==> config.mk <==
export PLATFORM = asap7
export DESIGN_NAME = tpu_seq_ctrl
export DESIGN_NICKNAME = d
export VERILOG_FILES = /design/src/rtl/tpu_seq_ctrl.sv
export SDC_FILE = /design/constraint.sdc
export NUM_CORES = 1
export LEC_CHECK = 0
export BUFFER_PORTS_ARGS = -buffer_cell BUFx2_ASAP7_75t_R
export CAP_MARGIN = 40
export CORE_MARGIN = 1.5
export CORE_UTILIZATION = 28
export CORNER = BC
export DETAILED_ROUTE_END_ITERATION = 6
export SYNTH_ARGS = -nofsm -noshare
export SYNTH_HDL_FRONTEND = slang
export SYNTH_SLANG_ARGS = --single-unit
==> constraint.sdc <==
# times in ps, capacitances in fF
create_clock -name i_clk -period 560 [get_ports i_clk]
set_input_delay 28 -clock i_clk [delete_from_list [all_inputs] [get_ports i_clk]]
set_output_delay 28 -clock i_clk [all_outputs]
set_load 2 [all_outputs]
==> src/rtl/tpu_seq_ctrl.sv <==
// tpu_seq_ctrl: sequencer for the two-layer fully-connected TPU datapath.
// A start request walks layer 1 and then layer 2. Each layer is processed in
// passes of LANES neurons. For every pass, the block clears the accumulators,
// streams IN multiply-accumulate steps, adds the bias and writes the result back.
//
// Ports:
//   i_clk         rising-edge clock
//   i_rst         synchronous active-low reset
//   i_start       inference request, sampled only while idle
//   o_ready       high only while idle
//   o_done        one-cycle pulse after the layer-2 write-back
//   o_layer_sel   0 = layer 1, 1 = layer 2
//   o_acc_clr     clear all lane accumulators
//   o_acc_en      accumulate in_data[o_in_addr] * weight[o_w_addr]
//   o_in_addr     input-vector index k
//   o_w_addr      weight address, pass*IN + k
//   o_bias_en     add bias word o_b_addr
//   o_b_addr      bias address (pass index)
//   o_wb_en       write lane results into result word o_wb_addr
//   o_wb_addr     result-word index (pass index)
//   o_lane_mask   valid lanes of the current pass
//   o_cycle_cnt   busy-cycle counter, only when TPU_SEQ_PERF_EN is defined
//
// Optional feature macro: TPU_SEQ_PERF_EN (adds o_cycle_cnt).
module tpu_seq_ctrl #(
  parameter int LANES  = 8,
  parameter int L1_IN  = 62,
  parameter int L1_OUT = 30,
  parameter int L2_OUT = 10,
  parameter int AW     = 10
) (
  input  logic             i_clk,
  input  logic             i_rst,
  input  logic             i_start,
  output logic             o_ready,
  output logic             o_done,
  output logic             o_layer_sel,
  output logic             o_acc_clr,
  output logic             o_acc_en,
  output logic [7:0]       o_in_addr,
  output logic [AW-1:0]    o_w_addr,
  output logic             o_bias_en,
  output logic [3:0]       o_b_addr,
  output logic             o_wb_en,
  output logic [3:0]       o_wb_addr,
  output logic [LANES-1:0] o_lane_mask
`ifdef TPU_SEQ_PERF_EN
  ,
  output logic [15:0]      o_cycle_cnt
`endif
);

  typedef enum logic [2:0] {S_IDLE, S_CLR, S_MAC, S_BIAS, S_WB, S_DONE} state_t;

  localparam logic [7:0] IN1  = 8'(L1_IN);
  localparam logic [7:0] IN2  = 8'(L1_OUT);
  localparam logic [7:0] OUT1 = 8'(L1_OUT);
  localparam logic [7:0] OUT2 = 8'(L2_OUT);
  localparam logic [3:0] NP1  = 4'((L1_OUT + LANES - 1) / LANES);
  localparam logic [3:0] NP2  = 4'((L2_OUT + LANES - 1) / LANES);

  state_t           r_state, w_nextState;
  logic [7:0]       r_k, w_nextK;
  logic [3:0]       r_pass, w_nextPass;
  logic             r_layer, w_nextLayer;

  logic [7:0]       w_curIn;
  logic [3:0]       w_curNpass;
  logic [7:0]       w_nextIn;
  logic [7:0]       w_nextOut;
  logic [3:0]       w_nextNpass;
  logic [AW-1:0]    w_wAddr;
  logic [LANES-1:0] w_nextMask;
  logic             w_inPass;

  assign w_curIn     = r_layer ? IN2 : IN1;
  assign w_curNpass  = r_layer ? NP2 : NP1;
  assign w_nextIn    = w_nextLayer ? IN2 : IN1;
  assign w_nextOut   = w_nextLayer ? OUT2 : OUT1;
  assign w_nextNpass = w_nextLayer ? NP2 : NP1;

  // Next-state logic for the phase, the input index and the pass/layer position.
  always_comb begin
    w_nextState = r_state;
    w_nextK     = r_k;
    w_nextPass  = r_pass;
    w_nextLayer = r_layer;
    case (r_state)
      S_IDLE: begin
        if (i_start) begin
          w_nextState = S_CLR;
          w_nextK     = '0;
          w_nextPass  = '0;
          w_nextLayer = 1'b0;
        end
      end
      S_CLR: begin
        w_nextState = S_MAC;
        w_nextK     = '0;
      end
      S_MAC: begin
        if (r_k == w_curIn - 8'd1) begin
          w_nextState = S_BIAS;
        end else begin
          w_nextK = r_k + 8'd1;
        end
      end
      S_BIAS: w_nextState = S_WB;
      S_WB: begin
        if (r_pass < w_curNpass - 4'd1) begin
          w_nextState = S_CLR;
          w_nextPass  = r_pass + 4'd1;
        end else if (!r_layer) begin
          w_nextState = S_CLR;
          w_nextLayer = 1'b1;
          w_nextPass  = '0;
        end else begin
          w_nextState = S_DONE;
        end
      end
      S_DONE: begin
        w_nextState = S_IDLE;
        w_nextLayer = 1'b0;
        w_nextPass  = '0;
        w_nextK     = '0;
      end
      default: w_nextState = S_IDLE;
    endcase
  end

  // Output values are derived from the next state so that every output is a
  // flop aligned with the state it describes. The lane mask trims the surplus
  // lanes of the final pass and stays constant for the whole pass.
  always_comb begin
    w_wAddr    = AW'(w_nextPass) * AW'(w_nextIn) + AW'(w_nextK);
    w_inPass   = (w_nextState == S_CLR) || (w_nextState == S_MAC) ||
                 (w_nextState == S_BIAS) || (w_nextState == S_WB);
    w_nextMask = '0;
    if (w_inPass) begin
      for (int i = 0; i < LANES; i++) begin
        w_nextMask[i] = (w_nextPass != w_nextNpass - 4'd1) ||
                        ((int'(w_nextPass) * LANES + i) < int'(w_nextOut));
      end
    end
  end

  // State and output registers; a low reset aborts any run immediately.
  always_ff @(posedge i_clk) begin
    if (!i_rst) begin
      r_state     <= S_IDLE;
      r_k         <= '0;
      r_pass      <= '0;
      r_layer     <= 1'b0;
      o_ready     <= 1'b1;
      o_done      <= 1'b0;
      o_layer_sel <= 1'b0;
      o_acc_clr   <= 1'b0;
      o_acc_en    <= 1'b0;
      o_in_addr   <= '0;
      o_w_addr    <= '0;
      o_bias_en   <= 1'b0;
      o_b_addr    <= '0;
      o_wb_en     <= 1'b0;
      o_wb_addr   <= '0;
      o_lane_mask <= '0;
    end else begin
      r_state     <= w_nextState;
      r_k         <= w_nextK;
      r_pass      <= w_nextPass;
      r_layer     <= w_nextLayer;
      o_ready     <= (w_nextState == S_IDLE);
      o_done      <= (w_nextState == S_DONE);
      o_layer_sel <= w_nextLayer;
      o_acc_clr   <= (w_nextState == S_CLR);
      o_acc_en    <= (w_nextState == S_MAC);
      o_in_addr   <= (w_nextState == S_MAC) ? w_nextK : 8'd0;
      o_w_addr    <= (w_nextState == S_MAC) ? w_wAddr : '0;
      o_bias_en   <= (w_nextState == S_BIAS);
      o_b_addr    <= (w_nextState == S_BIAS) ? w_nextPass : 4'd0;
      o_wb_en     <= (w_nextState == S_WB);
      o_wb_addr   <= (w_nextState == S_WB) ? w_nextPass : 4'd0;
      o_lane_mask <= w_nextMask;
    end
  end

`ifdef TPU_SEQ_PERF_EN
  logic [15:0] r_cycleCnt;

  // Busy-cycle counter: restarts with each accepted start and then freezes in
  // idle, so it reports the length of the last run.
  always_ff @(posedge i_clk) begin
    if (!i_rst) begin
      r_cycleCnt <= '0;
    end else if (r_state == S_IDLE) begin
      if (i_start) begin
        r_cycleCnt <= '0;
      end
    end else begin
      r_cycleCnt <= r_cycleCnt + 16'd1;
    end
  end

  assign o_cycle_cnt = r_cycleCnt;
`endif

endmodule

# Word level (Yosys, flattened, before mapping)
# Cells that the tools add are included.
# op_classes
add_sub_neg	13
n_mul	1
magnitude_cmp	9
n_eq_ne	12
muxes	20
reduce_logical	18
# op_table
cell	n
< comparator 8 x 5 -> 1 bit	7
adder 7 x 3 -> 8 bit, second input constant	4
one-hot mux 8 bit (3 select lines)	1
two-way mux 3 bit	6
adder 7 x 2 -> 8 bit, second input constant	2
two-way mux 8 bit	2
one-hot mux 3 bit (5 select lines)	1
== test 3 x 2 -> 1 bit, second input constant	4
== test 3 bit, second input constant	4
two-way mux 4 bit	3
two-way mux 6 bit	2
one-hot mux 4 bit (3 select lines)	1
logical OR 1 bit	11
adder 10 x 8 -> 10 bit	1
multiplier 4 x 6 -> 10 bit	1
adder 7 x 1 -> 8 bit, second input constant	1
adder 8 x 1 -> 8 bit, second input constant	1
== test 8 bit	1
AND reduction 2 bit	4
subtractor 3 x 1 -> 4 bit, second input constant	2
< comparator 7 x 5 -> 1 bit	1
subtractor 6 x 1 -> 7 bit, second input constant	1
== test 3 x 1 -> 1 bit, second input constant	2
logical NOT 3 bit	2
7 further kinds	8
# word_totals
regBits	56
inputBits	3
word_cells	88

# Depth between registers and ports, before layout
# logic_depth
depth_word	10
depth_mapped	16

# Worst setup path after synthesis
# Ideal clock, no wire load.
# synth_timing
path_kind	flip-flop to flip-flop
startpoint	register r_state[2]
endpoint	register o_w_addr[9]
setup_ps	15.2
arrival_ps	401.7
path_slack_ps	143.0
stages_incl_launch_ff	17
path_cell_list	DFFHQNx1 > BUFx6f > AND2x4 > NAND2x1 > AND3x4 > BUFx6f > NAND2x1 > NAND2x1 > AND4x1 > AOI21x1 > FAx1 > XNOR2x2 > OR3x1 > OR4x1 > AO21x2 > AO21x2 > NAND2x2
# synth_via
elab_chain_cells	5
elab_cells_between_ends	18
classes_between	1 x add/sub; 1 x mul; 6 x eq/ne; 7 x mux; 3 x reduce/logical
# synth_rtl
item	line	text
from (decl)	62	state_t r_state, w_nextState;
from (signal assigned)	167	r_state <= w_nextState;
== test 3 bit or logical NOT 3 bit (tied branches)	88	case (r_state)
one-hot mux 1 bit (3 select lines)	88	
two-way mux 6 bit	78	assign w_nextIn = w_nextLayer ? IN2 : IN1;
multiplier 4 x 6 -> 10 bit	135	w_wAddr = AW'(w_nextPass) * AW'(w_nextIn) + AW'(w_nextK);
adder 10 x 8 -> 10 bit	135	
to (signal assigned)	177	o_w_addr <= (w_nextState == S_MAC) ? w_wAddr : '0;
to (decl)	41	output logic [AW-1:0] o_w_addr,
# Several ways; a longest one is shown, not always the timed one.
# A chain may end at the register's enable or synchronous reset.

# Final worst setup path
# layout_timing
startpoint	register r_state[1]
endpoint	register o_w_addr[9]
# The elaborated chain is that of the path after synthesis.

==> impl_metrics.csv <==
group,metric,value,unit
run_status,status,"finished, final reports clean",
route,drtPass1Iterations,2,
clock_tree,cts_buffers,5,
placement,dp_hpwl,715,µm
logic_synthesis,netlist_area,46.1,µm²
floorplanning,std_cell_rows,47,
setup_path,r2r_start,"r_state[1]",
grt,grt-ovfl-total,0,
logic_synthesis,ys_ff_latch,50,
grt,grt_usage,4.37,%
clock_tree,hold_buffers,0,
floorplanning,start_util,28.4,%
sta,finalSetupViolations,0,
sta,final-max-slew-violation-count,0,
setup_path,start_kind,"flop",
worst_hold_path,hold_path_class,"in2reg",
logic_synthesis,yosysSeqAreaShare,31.6,%
sta,hold_violations,0,
layout,n_antenna_cell,0,
layout,final_cell_mix,"INVx1 (52), DFFHQNx1 (50), AND2x2 (46)",
pwr,pwr-share-seq,55.7,%
setup_path,r2r-end,"o_w_addr[9]",
route,drc_errors,0,
route,wl_m3,427,µm
route,m4WireLength,71,µm
route,ant_nets,0,
clock_tree,cts_sinks,50,
pwr,pwr-share-clk,30.0,%
floorplanning,die_h,15.8,µm
layout,area_delta_synth_final,11.0,%
setup_path,worstPathRequired,597,ps
layout,layout.nets,407,
setup_path,cp-end-kind,"flop",
logic_synthesis,synthArstFlopShare,0,%
floorplanning,fp.dieW,15.8,µm
sta,relSlewSlack,68.5,%
worst_hold_path,worstHoldStart,"i_start",
pwr,power_per_cell_area,4950,nW/µm²
sta,fin_tns_setup,0,ps
route,first_iter_violations,70,
sta,fin_ws,114,ps
pwr,finalPower,0.000254,W
layout,n_fill_cell,767,
logic_synthesis,syn_area_per_cell,0.126,µm²
pwr,vdd_ir_drop_max,1.52,mV
clock_tree,cts_resized,0,
sta,hold_ws,15.4,ps
floorplanning,num_io_pins,44,
pwr,p_int,0.000183,W
setup_path,critPathKind,"reg2reg",
setup_path,r2r_setup_slack,114,ps
placement,dp_slack,114,ps
clock_tree,cts_tree,"done",
sta,rsz0062_at_grt,"no",
layout,final_common_cell,"INVx1",
pwr,cellLeakagePower,34.9,nW
sta,period_needed,446,ps
sta,timing.fmax,2240,MHz
setup_path,reg2reg_depth,13,
grt,grt_max_degree,29,
clock_tree,cts_setup_buffers,0,
logic_synthesis,ys_warn_count,1,
clock_tree,clock_latency,45,ps
clock_tree,cts_max_level,2,
route,wl_m2,375,µm
layout,drive_gt1_share,44.4,%
logic_synthesis,synthCells,366,
logic_synthesis,ys_types,46,
floorplanning,die_area,251,µm²
grt,grt_pass1_wl,1410,µm
layout,seq_area,14.6,µm²
sta,period_share,79.6,%
grt,grt_pass1_vias,2962,
sta,worst_pin_slew,101,ps
logic_synthesis,synthFlopType,"DFFHQNx1",
clock_tree,ctsRootBufferMaster,"BUFx4",
job,drv_cap,0,
setup_path,worstPathArrival,483,ps
logic_synthesis,syn-num-nets,375,
floorplanning,core,162,µm²
clock_tree,path_clk_slew,23,ps
pwr,swShare,27.8,%
layout,multiInputGateArea,27.1,µm²
route,drt_wl_total,904,µm
worst_hold_path,hold_end,"o_acc_clr",
placement,gp_congestion,0.536,
setup_path,crit_fanout,9,
worst_hold_path,min_path_cells,3,
route,viasPerCell,6.37,
pwr,comb_power_share,14.3,%
pwr,p_sw,0.0000704,W
clock_tree,cts_max_path_buffers,2,
route,wire_per_inst,1.83,µm
sta,finClkSkew,2.95,ps
placement,port_buffers,43,
route,vias,3141,
## flip-flops by register name, summed over array words and instances (netlist names), 3 cells and up
name	cells
o_w_addr	9
o_in_addr	8
r_k	8
o_b_addr	4
o_wb_addr	4
r_pass	4
o_lane_mask	3
r_state	3
## cells in the mapped netlist (4+ instances only)
cell type | number | share of area [%]
AOI21x1 | 6 | 1.5
AND4x1 | 6 | 1.3
XNOR2x2 | 13 | 4.5
AND3x1 | 20 | 3.8
NOR2x1 | 8 | 1.5
AND2x2 | 46 | 8.7
OR3x1 | 14 | 2.7
AO32x1 | 4 | 1.0
BUFx6f | 7 | 2.2
OAI21x1 | 10 | 2.5
DFFHQNx1 | 50 | 32
NAND2x1 | 17 | 3.2
BUFx2 | 11 | 1.7
AO21x2 | 5 | 1.1
OA211x2 | 7 | 1.8
OR4x1 | 5 | 1.1
FAx1 | 6 | 2.7
OR2x2 | 8 | 1.5
INVx1 | 52 | 4.9
OA21x2 | 18 | 4.0
AO21x1 | 10 | 1.9
## critical path, cell delays in order (launching register included)
cell	delay, ps
DFFHQNx1	66
INVx3	17
OR3x2	34
AO21x2	26
NAND2x1	30
AND4x1	39
AOI21x1	12
FAx1	77
XNOR2x2	35
OR3x1	23
OR4x1	26
AO21x2	20
AO21x2	19
NAND2x2	8
## power groups by stage
stage,Clock [W],Combinational (W),Sequential [W]
after floorplan,0,0.0000340,0.000145
after global placement,0,0.0000362,0.000147
after detailed placement,0,0.0000364,0.000147
after CTS,0.0000786,0.0000365,0.000141
after global routing,0.0000819,0.0000379,0.000141
final,0.0000761,0.0000362,0.000141
## how the worst max path moves through the flow
stage | start | endpoint | slack (ps) | cells after the start
after CTS | r_state[1] | o_w_addr[9] | 117 | 13
after floorplan | r_state[2] | o_w_addr[9] | 143 | 16
after global placement | r_state[1] | o_w_addr[9] | 122 | 13
final | r_state[1] | o_w_addr[9] | 114 | 13
after detailed placement | r_state[1] | o_w_addr[9] | 114 | 13
after global routing | r_state[1] | o_w_addr[9] | 103 | 13
## metrics by stage
step                utilization, %  cells  area, µm²
floorplan                        -    366       46.1
CTS                           31.5    493       51.2
global placement              30.9    485       50.2
finish                        31.5    493       51.2
detailed placement            30.9    485       50.2
global route                  31.5    493       51.2
## area by class of cell
class                           count  share of cell area [%]
Sequential cell                    50                    28.5
Timing Repair Buffer               44                    6.29
Multi-Input combinational cell    241                    52.9
Tap cell                           94                    5.35
Clock inverter                      2                   0.769
Clock buffer                        6                    1.22
Inverter                           56                    5.01
## routing by layer
layer	up-vias	part of all wire (%)	global-route usage, %
M7	-	0	0
M6	0	0	0
M5	0	3.2	1.26
M4	29	7.9	1.25
M3	180	47	8.54
M2	1664	41	10.1
M1	1268	-	-
## logic make-up after synthesis
family,synth area share (%)
buffers and inverters,9.70
AO/OA/AOI/OAI,20.9
AND/OR/NAND/NOR,29.3
flip-flops,31.6
XOR/XNOR,5.21
adder cells (fa/ha/maj),3.22
(Power assumes the default switching activity.)
